File: src/rtl/frac_clk_en_gen_pkg.sv
// frac_clk_en_gen_pkg: shared clock constants, lock FSM states and a clog2 helper
package frac_clk_en_gen_pkg;

    localparam int FPGA_CLK_HZ = 27000000;
    localparam int GB_CPU_HZ   = 4194304;
    localparam logic [51:0] DEF_INC_VEC = {2{26'd4194304}};

    typedef enum logic {LOCKING, LOCKED} lock_state_t;

    function automatic int clog2(input int v);
        int r = 0;
        while ((1 << r) < v) r++;
        return r;
    endfunction

endpackage

File: src/rtl/frac_acc_ch.sv
// frac_acc_ch: one modulo accumulator producing a registered INC/MOD clock-enable and toggle
module frac_acc_ch #(
    parameter int ACC_W = 26,
    parameter int MOD = 27000000,
    parameter logic [ACC_W-1:0] INC = ACC_W'(4194304)
) (
    input  logic clk,
    input  logic rst,
    input  logic en,
    input  logic clr,
    output logic ce,
    output logic tgl
);

    localparam logic [ACC_W-1:0] M = ACC_W'(MOD);

    logic [ACC_W-1:0] acc;
    logic [ACC_W-1:0] sum;
    logic wrap;

    // width rule 2^ACC_W > 2*MOD guarantees the sum never overflows
    always_comb begin
        sum = acc + INC;
        wrap = sum >= M;
    end

    always_ff @(posedge clk or posedge rst) begin
        if (rst) begin
            acc <= '0;
            ce <= 1'b0;
            tgl <= 1'b0;
        end else if (clr) begin
            acc <= '0;
            ce <= 1'b0;
            tgl <= 1'b0;
        end else if (en) begin
            acc <= wrap ? sum - M : sum;
            ce <= wrap;
            tgl <= tgl ^ wrap;
        end else begin
            ce <= 1'b0;
        end
    end

endmodule

File: src/rtl/frac_clk_en_gen.sv
// frac_clk_en_gen: NUM_CH fractional clock-enable channels gated by a post-reset lock counter
module frac_clk_en_gen
    import frac_clk_en_gen_pkg::*;
#(
    parameter int NUM_CH = 2,
    parameter int MOD = FPGA_CLK_HZ,
    parameter int ACC_W = 26,
    parameter logic [NUM_CH*ACC_W-1:0] INC_VEC = DEF_INC_VEC,
    parameter int LOCK_CYCLES = 16
) (
    input  logic              clk,
    input  logic              rst,
    input  logic [NUM_CH-1:0] run,
    input  logic              sync_clr,
    output logic [NUM_CH-1:0] ce,
    output logic [NUM_CH-1:0] tgl,
    output logic              ready
);

    localparam int LCW = clog2(LOCK_CYCLES + 1);
    localparam logic [LCW-1:0] LAST = LCW'(LOCK_CYCLES - 1);

    lock_state_t state, state_n;
    logic [LCW-1:0] cnt, cnt_n;

    always_ff @(posedge clk or posedge rst) begin
        if (rst) begin
            state <= LOCKING;
            cnt <= '0;
        end else begin
            state <= state_n;
            cnt <= cnt_n;
        end
    end

    always_comb begin
        state_n = (state == LOCKING && cnt == LAST) ? LOCKED : state;
        cnt_n = (state == LOCKING) ? cnt + 1'b1 : cnt;
    end

    assign ready = state == LOCKED;

    for (genvar i = 0; i < NUM_CH; i++) begin : g_ch
        frac_acc_ch #(
            .ACC_W(ACC_W),
            .MOD(MOD),
            .INC(INC_VEC[i*ACC_W +: ACC_W])
        ) u_ch (
            .clk(clk),
            .rst(rst),
            .en(ready & run[i]),
            .clr(sync_clr),
            .ce(ce[i]),
            .tgl(tgl[i])
        );
    end

endmodule

File: config.mk
export PLATFORM = ihp-sg13g2
export DESIGN_NAME = frac_clk_en_gen
export DESIGN_NICKNAME = d
export VERILOG_FILES = /design/src/rtl/frac_clk_en_gen_pkg.sv /design/src/rtl/frac_acc_ch.sv /design/src/rtl/frac_clk_en_gen.sv
export SDC_FILE = /design/constraint.sdc
export NUM_CORES = 1
export LEC_CHECK = 0
export ABC_CLOCK_PERIOD_IN_PS = 1450
export BUFFER_PORTS_ARGS = -buffer_cell sg13g2_buf_2
export CORE_AREA = 25 25 132 135
export DETAILED_ROUTE_END_ITERATION = 8
export DIE_AREA = 0 0 157 160
export SLEW_MARGIN = 10
export SYNTH_ARGS = -nofsm -noshare
export SYNTH_HDL_FRONTEND = slang
export SYNTH_SLANG_ARGS = --single-unit
File: constraint.sdc
create_clock -name clk -period 1.45 [get_ports clk]
set_input_delay 0.145 -clock clk [delete_from_list [all_inputs] [get_ports clk]]
set_output_delay 0.145 -clock clk [all_outputs]
set_load 0.05 [all_outputs]
==> run_results.csv, run 1 <==
group,metric,value,unit
cts,tritoncts,"done",
run_status,status,"complete, no violations",
detailed_routing,route.metal3.wl,3.124,mm
sta,finalHoldViolations,0,
flow_run,cap_violations,0,
cts,cts_htree_levels,3,
detailed_routing,viasPerCell,6.271,
detailed_routing,drtAntennaViolNets,0,
detailed_routing,top_layer,"Metal4",
floorplanning,core_area,11280,sq um
placed_design,place_area,5231,sq um
cts,clock-sinks,50,
logic_synthesis,synth_top_area_frac,0.4846,
worst_setup_path,cp.required,1550,ps
global_route,grt_pass1_vias,2250,
logic_synthesis,synthSimpleGateAreaFrac,0.2559,
cts,cts-root-buf,"buf_4",
global_route,antenna_found_initial,0,
worst_setup_path,max_stage_delay,220,ps
pwr,leakagePower,0.3834,uW
placed_design,place.gp.congestion,0.4773,
pwr,power.density,468.9,nW/um^2
final_layout,fillers,682,
floorplanning,n_tap_cell,0,
floorplanning,dieArea,25120,sq um
detailed_routing,drt-metal2-wl,4.266,mm
worst_setup_path,crit_start,"g_ch[1].u_ch.acc[10]$_DFFE_PP0P_",
final_layout,fin_util,0.4809,
worst_setup_path,start_kind,"register",
worst_setup_path,r2r_start,"g_ch[1].u_ch.acc[10]$_DFFE_PP0P_",
sta,drv_fanout,0,
final_layout,mostFrequentLayoutCells,"dfrbpq_1, nor2_1, buf_1",
floorplanning,start_util,0.4482,
final_layout,layout_commonest_cell,"dfrbpq_1",
logic_synthesis,yosysTopAreaCell,"dfrbpq_1",
logic_synthesis,syn_area,5055,sq um
logic_synthesis,synth_area_per_cell,15.70,sq um
final_layout,final_area,5423,sq um
logic_synthesis,synth_cells,322,
detailed_routing,drt-pass1-iter-count,4,
floorplanning,die_height,160,um
min_path,hold_class,"input pin to register",
detailed_routing,metal4_length,179,um
worst_setup_path,crit_arrival,1430,ps
worst_setup_path,criticalPathCategory,"register to register",
global_route,grt_max_degree,9,
placed_design,hpwl,5.589,mm
sta,max_freq,0.7534,GHz
placed_design,dp_slack,131.3,ps
logic_synthesis,yosys_warnings,1,
global_route,grt_overflow,0,
detailed_routing,wl_per_cell,20.91,um
min_path,holdPathEnd,"g_ch[1].u_ch.acc[17]$_DFFE_PP0P_",
sta,maxSlewHeadroom,0.8555,
sta,timing.final.crit_share,0.9154,
cts,cts_buffers,9,
detailed_routing,drc,0,
floorplanning,rows,28,
min_path,hold_depth,2,
sta,drv_slew,0,
logic_synthesis,syn-num-nets,327,
detailed_routing,wirelength,7.570,mm
detailed_routing,vias,2270,
global_route,grt_pass1_wl,12.79,mm
logic_synthesis,synth_xor_area_frac,0.09763,
logic_synthesis,yosys-top-cells-area,"dfrbpq_1, xor2_1, nor2_1",
min_path,hp-start,"sync_clr",
sta,finalCriticalPeriod,1327,ps
logic_synthesis,muxShareOfSynthArea,0.003589,
worst_setup_path,critical_path.max_fanout,4,
sta,tightest_slew,362.3,ps
placed_design,io_buffers,9,
sta,setup-tns-final,0,ps
logic_synthesis,synth-seq-cells,50,
global_route,track_usage,0.04382,
cts,clockBufferDepth,2,
sta,finalSetupViolCount,0,
cts,insertion_delay,240,ps
floorplanning,die_x,157,um
worst_setup_path,r2r_cells,7,
pwr,ir_drop,2.916,mV
sta,fin_skew,5.772,ps
logic_synthesis,synth_compound_area_frac,0.1134,
logic_synthesis,yosysSeqAreaShare,0.4846,
final_layout,area_growth_syn_to_layout,7.286,%
logic_synthesis,synth_cell_type_count,27,
final_layout,fin_nets,363,
worst_setup_path,crit_chain,"nand4_1, or2_1, o21ai_1, buf_1, nand3_1, or3_1, a21oi_1",
detailed_routing,drt_first_iter_violations,160,
worst_setup_path,r2r_slack,120,ps
sta,fin_ws,122.7,ps
cts,clkSlewWorstSetupHoldPaths,50,ps
worst_setup_path,timing.rr.end,"g_ch[1].u_ch.acc[20]$_DFFE_PP0P_",
final_layout,insertedDiodeCount,0,
floorplanning,io_pins,10,
worst_setup_path,critPathCaptureType,"register",
logic_synthesis,synth_comb_area_leader,"simple AND/OR/NAND/NOR gates",
final_layout,drive_above_1_share,0.07459,
worst_setup_path,cp_slowest_cell,"dfrbpq_1",
[per-stage QoR]
step                      std cells  total power (uW)  hold slack, ps
after CTS                       359              2565           58.56
final                           362              2543           68.43
after global placement          344              2010           274.0
after floorplan                 322              1979           259.1
after global routing            362              2642           38.44
after detailed placement        344              2011           276.5
[logic make-up after synthesis]
logic type	Yosys count
AO/OA/AOI/OAI	58
multiplexers	1
flip-flops	50
AND/OR/NAND/NOR	146
XOR/XNOR	34
buffers and inverters	33
[flip-flops by register name, summed over array words and instances, names as in the netlist]
register	cells
cnt	5
ready	1
g_ch.u_ch.ce	2
g_ch.u_ch.tgl	2
g_ch.u_ch.acc	40
[timing repair]
item                       4_1_cts  5_1_grt
setup buffers                    0        3
setup endpoints to repair        0       12
hold buffers                     0        0
gates resized for setup          0        4
[synth_stat cells]
master and instances:
buf_4 1, and4_1 1, or4_1 1, mux2_1 1
nand2b_1 3, or3_1 6, nand4_1 17, or2_1 4
nor4_1 1, nand3_1 15, and2_1 14, a22oi_1 3
a221oi_1 5, inv_1 11, nor3_1 9, nor2_1 44
nand2_1 18, buf_1 21, o21ai_1 27, nand2_2 1
nor2b_1 8, a21o_1 4, xor2_1 24, nand3b_1 4
dfrbpq_1 50, xnor2_1 10, a21oi_1 19
[final cells by class]
type | count | area, sq um | area share
clock buffers | 9 | 130.6 | 0.02409
clock inverters | 6 | 32.66 | 0.006022
inverters | 11 | 59.88 | 0.01104
multi-input cells | 239 | 2379 | 0.4386
flip-flops and latches | 50 | 2451 | 0.4520
repair buffers | 47 | 370.1 | 0.06825
[worst max path at each step]
| stage | slack (ps) | depth (start not counted) | end |
|---|---|---|---|
| 2_1_floorplan | 100 | 8 | g_ch[1].u_ch.acc[20]$_DFFE_PP0P_ |
| 3_3_place_gp | 160 | 7 | g_ch[0].u_ch.acc[14]$_DFFE_PP0P_ |
| 3_5_place_dp | 130 | 7 | g_ch[1].u_ch.acc[21]$_DFFE_PP0P_ |
| 4_1_cts | 100 | 7 | g_ch[1].u_ch.acc[21]$_DFFE_PP0P_ |
| 5_1_grt | -0.5 | 7 | g_ch[1].u_ch.acc[10]$_DFFE_PP0P_ |
| 6_report | 120 | 7 | g_ch[1].u_ch.acc[20]$_DFFE_PP0P_ |
[worst max-delay path, delay by kind of cell, from the launching register on]
family / cells / cell delay (ps)
compound gates: 2 / 250
simple gates: 4 / 610
buf+inv: 1 / 110
flops: 1 / 220
[metal layers]
layer,GRT usage,vias to the layer above
Metal5,0,-
Metal4,0,0
Metal3,0.06607,37
Metal2,0.1138,1015
Metal1,-,1218
[where the power goes]
group,total [uW],switching (uW),internal [uW]
sequential,1870,10.4,1860
clock,555,313,241
combinational,116,74.0,42.1
No activity file was read; power rests on OpenSTA's default activity.
==> inputs of run 2 (changes only) <==
- BUFFER_PORTS_ARGS: -buffer_cell sg13g2_buf_2 -> default
- DONT_BUFFER_PORTS: default -> 1
==> run 2 against run 1 <==
Global-route usage barely moved. Routed wire length grew 3.0%. Clock power shrank 3%. Register-to-register slack worse by 60 ps. Cell area grew 0.43%. Critical path type unchanged. Critical endpoint is now g_ch[0].u_ch.acc[21]$_DFFE_PP0P_. Largest cell class unchanged. Highest routed layer is now Metal5.
==> run_results.csv, run 2 (synthesis results as in run 1) <==
group,metric,value,unit
sta,finalHoldViolations,0,
global_route,grt_overflow,0,
final_layout,fillers,661,
floorplanning,dieArea,25120,sq um
run_status,status,"complete, no violations",
sta,holdWs,29.61,ps
sta,max_freq,0.7211,GHz
final_layout,multi_input_area,2384,sq um
global_route,grt_pass1_wl,12.84,mm
detailed_routing,drtAntennaViolNets,0,
detailed_routing,wirelength,7.797,mm
worst_setup_path,start_kind,"register",
detailed_routing,drt-pass1-iter-count,4,
placed_design,hpwl,5.236,mm
placed_design,placed_cells,328,
detailed_routing,wl_per_cell,21.66,um
cts,cts_buffers,9,
placed_design,dp_slack,106.5,ps
global_route,antenna_found_initial,0,
detailed_routing,drc,0,
sta,tightest_slew,347.3,ps
final_layout,fin_nets,361,
min_path,hold_class,"input pin to register",
final_layout,layout_commonest_cell,"dfrbpq_1",
cts,insertion_delay,230,ps
sta,timing.final.crit_share,0.9564,
worst_setup_path,crit_arrival,1480,ps
worst_setup_path,cp_slowest_cell,"dfrbpq_1",
placed_design,io_buffers,0,
floorplanning,die_x,157,um
cts,clockBufferDepth,2,
global_route,grt_pass1_vias,2162,
sta,finalSetupViolCount,0,
placed_design,place.gp.congestion,0.4777,
flow_run,cap_violations,0,
final_layout,drive_above_1_share,0.05278,
cts,cts_htree_levels,3,
final_layout,largest_reg_flops,40,
sta,fin_skew,10.13,ps
worst_setup_path,critPathCaptureType,"register",
final_layout,top_regs,"g_ch.u_ch.acc (40), cnt (5)",
pwr,leakagePower,0.3845,uW
worst_setup_path,critical_path.max_fanout,7,
detailed_routing,viasPerCell,6.303,
sta,drv_fanout,0,
detailed_routing,metal4_length,225,um
worst_setup_path,crit_chain,"nand3_1, or2_1, o21ai_1, buf_1, nand2_1, buf_1, or3_1, a21oi_1",
global_route,grt_max_degree,25,
worst_setup_path,max_stage_delay,230,ps
final_layout,top_register,"g_ch.u_ch.acc",
sta,rsz0062_at_grt,"yes",
sta,maxSlewHeadroom,0.8615,
cts,clkSlewWorstSetupHoldPaths,50,ps
floorplanning,n_tap_cell,0,
final_layout,mostFrequentLayoutCells,"dfrbpq_1, nor2_1, buf_1",
global_route,track_usage,0.04410,
sta,fin_ws,63.24,ps
pwr,ir_drop,2.296,mV
sta,drv_slew,0,
worst_setup_path,cp.required,1540,ps
floorplanning,start_util,0.4482,
detailed_routing,drt_first_iter_violations,158,
floorplanning,rows,28,
detailed_routing,drt-metal2-wl,4.474,mm
cts,tritoncts,"done",
floorplanning,core_area,11280,sq um
final_layout,stdcell_count,360,
pwr,power.density,464.0,nW/um^2
sta,finalCriticalPeriod,1387,ps
final_layout,final_area,5447,sq um
cts,cts-root-buf,"buf_4",
final_layout,insertedDiodeCount,0,
floorplanning,die_height,160,um
cts,clock-sinks,50,
placed_design,place_area,5098,sq um
worst_setup_path,worst-path-buf-inv,2,
final_layout,area_growth_syn_to_layout,7.753,%
worst_setup_path,critPathTopFamily,"simple AND/OR/NAND/NOR gates",
worst_setup_path,cp_common_cell,"buf_1",
worst_setup_path,criticalPathCategory,"register to register",
detailed_routing,route.metal3.wl,3.081,mm
floorplanning,io_pins,10,
detailed_routing,vias,2269,
final_layout,register_area,2453,sq um
## run 2: routing by layer
layer   part of all wire  GRT usage  vias to the layer above
Metal3              0.40    0.06408                       39
Metal1                 -          -                     1212
Metal2              0.57     0.1175                     1016
Metal5            0.0021          0                        -
Metal4             0.029          0                        2
## run 2: worst paths after layout
kind	from	slack, ps	endpoint	depth (start not counted)
setup / recovery	g_ch[0].u_ch.acc[15]$_DFFE_PP0P_	60	g_ch[0].u_ch.acc[21]$_DFFE_PP0P_	8
hold / removal	sync_clr	30	g_ch[1].u_ch.acc[25]$_DFFE_PP0P_	2
setup reg to reg	g_ch[0].u_ch.acc[15]$_DFFE_PP0P_	60	g_ch[0].u_ch.acc[21]$_DFFE_PP0P_	8
hold reg to reg	cnt[0]$_DFFE_PP0N_	290	cnt[0]$_DFFE_PP0N_	1
max in group asynchronous	rst	860	g_ch[1].u_ch.tgl$_DFFE_PP0P_	3
min in group asynchronous	rst	160	g_ch[1].u_ch.acc[24]$_DFFE_PP0P_	1
## run 2: power breakdown
group / total [uW] / internal [uW] / switching (uW)
Sequential: 1870 / 1860 / 10.5
Clock: 537 / 241 / 295
Combinational: 117 / 44.4 / 72.9
Total: 2530 / 2150 / 379
## run 2: final cells by class
class	instances	share of cell area
Sequential cell	50	0.4504
Multi-Input combinational cell	239	0.4377
Timing Repair Buffer	45	0.07095
Clock buffer	9	0.02398
Inverter	11	0.01099
Clock inverter	6	0.005996
## run 2: through the flow
| stage | power (uW) | util | TNS, ps |
|---|---|---|---|
| after floorplan | 1979 | - | 0 |
| after global placement | 1990 | 0.4521 | 0 |
| after detailed placement | 1991 | 0.4521 | 0 |
| after CTS | 2544 | 0.4738 | 0 |
| after global routing | 2622 | 0.4829 | -119.7 |
| final | 2527 | 0.4829 | 0 |
## run 2: what timing repair did
action	CTS	global route
resized for setup	0	4
hold endpoints to repair	4	0
endpoints found under the setup margin	0	14
setup buffers	0	8
hold buffers	5	0
==> inputs of run 3 (changes only) <==
- ABC_AREA: default -> 1
- CORE_AREA: 25 25 132 135 -> 25 25 131 134
- DIE_AREA: 0 0 157 160 -> 0 0 156 159
- SKIP_CTS_REPAIR_TIMING: default -> 1
==> run 3 against run 2 <==
The run now ends with negative hold slack, negative setup slack unresolved. Sequential share of layout area shrank 2.2 points. Worst hold slack lost 68 ps. Largest power group unchanged. Via count shrank 3.5%. Critical path depth grew 9. Critical path type unchanged. Final cell count grew 10%.
==> run_results.csv, run 3 <==
group,metric,value,unit
final_layout,top_regs,"g_ch.u_ch.acc (40), cnt (5)",
logic_synthesis,synth_commonest_cells,"dfrbpq_1, inv_1, nand2_1",
logic_synthesis,yosysSeqAreaShare,0.5017,
flow_run,cap_violations,0,
sta,max_freq,0.6549,GHz
min_path,hold_class,"input pin to register",
detailed_routing,viasPerCell,5.530,
sta,rsz0062_at_grt,"yes",
sta,maxSlewHeadroom,0.8878,
worst_setup_path,crit_arrival,1640,ps
worst_setup_path,cp.required,1560,ps
run_status,status,"finished, violations left",
worst_setup_path,start_kind,"register",
final_layout,mostFrequentLayoutCells,"buf_1, dfrbpq_1, inv_1",
global_route,grt_pass1_vias,2182,
sta,setup-tns-final,-1357,ps
final_layout,layout_commonest_cell,"buf_1",
cts,tritoncts,"done",
global_route,track_usage,0.04281,
logic_synthesis,synth_top_area_frac,0.5017,
sta,drv_slew,0,
final_layout,top_register,"g_ch.u_ch.acc",
pwr,power.density,456.7,nW/um^2
pwr,leakagePower,0.3607,uW
detailed_routing,drtAntennaViolNets,0,
logic_synthesis,synth_cells,317,
floorplanning,dieArea,24800,sq um
pwr,ir_drop,4.045,mV
global_route,grt_overflow,0,
logic_synthesis,syn-num-nets,322,
logic_synthesis,synth_area_per_cell,15.40,sq um
logic_synthesis,synth_cell_type_count,26,
logic_synthesis,ys.flop_type,"dfrbpq_1",
final_layout,largest_reg_flops,40,
logic_synthesis,yosysTopAreaCell,"dfrbpq_1",
placed_design,io_buffers,0,
pwr,totalPowerFinal,2618,uW
final_layout,drive_above_1_share,0.2273,
placed_design,place.gp.congestion,0.4755,
cts,clkSlewWorstSetupHoldPaths,50,ps
final_layout,register_area,2457,sq um
detailed_routing,vias,2190,
floorplanning,n_tap_cell,0,
floorplanning,io_pins,10,
sta,tightest_slew,281.4,ps
detailed_routing,drt_first_iter_violations,111,
detailed_routing,drt-pass1-iter-count,4,
global_route,grt_pass1_wl,12.41,mm
floorplanning,start_util,0.4388,
floorplanning,rows,28,
sta,fin_skew,5.701,ps
logic_synthesis,syn_area,4883,sq um
sta,drv_fanout,0,
worst_setup_path,critical_path.max_fanout,8,
final_layout,multi_input_area,2203,sq um
cts,insertion_delay,240,ps
detailed_routing,wirelength,7.514,mm
worst_setup_path,criticalPathCategory,"register to register",
final_layout,fin_util,0.5153,
sta,timing.final.crit_share,1.053,
placed_design,hpwl,5.537,mm
cts,cts_htree_levels,3,
logic_synthesis,synth-seq-cells,50,
floorplanning,die_height,159,um
sta,fin_ws,-77.01,ps
detailed_routing,drc,0,
sta,finalCriticalPeriod,1527,ps
global_route,antenna_found_initial,0,
cts,cts_buffers,9,
floorplanning,core_area,11130,sq um
logic_synthesis,yosys-top-cells-area,"dfrbpq_1, xnor2_1, o21ai_1",
final_layout,insertedDiodeCount,0,
run_status,violations,"negative hold slack, negative setup slack",
final_layout,fin_nets,396,
sta,finalHoldViolations,4,
floorplanning,die_x,156,um
final_layout,fillers,662,
sta,holdWs,-38.60,ps
cts,clock-sinks,50,
final_layout,area_growth_syn_to_layout,17.43,%
worst_setup_path,critPathCaptureType,"register",
global_route,grt_max_degree,13,
logic_synthesis,synth.most_common_cell,"dfrbpq_1",
cts,clockBufferDepth,2,
cts,cts-root-buf,"buf_4",
sta,finalSetupViolCount,35,
placed_design,dp_slack,-113.8,ps
detailed_routing,wl_per_cell,18.97,um
logic_synthesis,yosys_warnings,1,
==> run 3: changes by cell type after synthesis, sizes merged, moves of 6 or more <==
cell   previous run  this run
nand2            19        51
xor2             24         3
buf              22        10
inv              11        40
or3               6         0
a21oi            19        28
nand3            15        21
xnor2            10        19
nor2             44        32
and2             14         3
nor3              9         3
nand4            17         9
==> run 3: area by class of cell <==
| class | instances | share of cell area |
|---|---|---|
| Clock buffer | 10 | 0.02405 |
| Timing Repair Buffer | 73 | 0.1187 |
| Sequential cell | 50 | 0.4285 |
| Multi-Input combinational cell | 217 | 0.3842 |
| Inverter | 40 | 0.03892 |
| Clock inverter | 6 | 0.005696 |
==> run 3: worst max-delay path, stage by stage (launching register included) <==
cell      delay [ps]
dfrbpq_2         200
nand2_2           50
nand3_1           70
nand2_2           60
nor2b_2           70
nand2_2           70
nor3_2            90
nand3_1          120
nand2_2           60
nand2_2           60
nand3_1           50
nand2_2           60
nand2_2           50
nand2_2           60
nand2_2          100
buf_8            110
nand3_1           70
o21ai_1           50
==> run 3: layer usage <==
layer / vias to the layer above / track usage / routed length, um
Metal4: 0 / 0 / 107
Metal5: - / 0 / 0
Metal1: 1217 / - / -
Metal2: 956 / 0.1053 / 4077
Metal3: 17 / 0.06939 / 3330
==> run 3: stage by stage <==
stage	std cells	area [sq um]
finish	396	5734
global route	396	5734
CTS	382	5496
detailed placement	366	5325
global placement	366	5325
floorplan	317	4953
==> run 3: worst paths after layout <==
kind | start | to | slack (ps) | depth (start not counted)
worst min register to register | cnt[3]$_DFFE_PP0N_ | cnt[3]$_DFFE_PP0N_ | 290 | 2
min in group asynchronous | rst | g_ch[1].u_ch.acc[20]$_DFFE_PP0P_ | 180 | 1
worst max register to register | g_ch[0].u_ch.acc[6]$_DFFE_PP0P_ | g_ch[0].u_ch.acc[15]$_DFFE_PP0P_ | -80 | 17
max in group asynchronous | rst | g_ch[0].u_ch.ce$_DFF_PP0_ | 890 | 3
worst min-delay path | sync_clr | g_ch[1].u_ch.acc[16]$_DFFE_PP0P_ | -40 | 1
worst max-delay path | g_ch[0].u_ch.acc[6]$_DFFE_PP0P_ | g_ch[0].u_ch.acc[15]$_DFFE_PP0P_ | -80 | 17
==> run 3: logic make-up after synthesis <==
kind of cell | count (synthesis) | synth area share
compound gates | 59 | 0.1200
flops | 50 | 0.5017
xor+xnor | 22 | 0.06540
simple gates | 136 | 0.2456
buf+inv | 50 | 0.06726
==> run 3: power breakdown <==
part           internal, uW  switching [uW]
combinational          61.7            84.0
sequential             1880            21.5
clock                   249             319
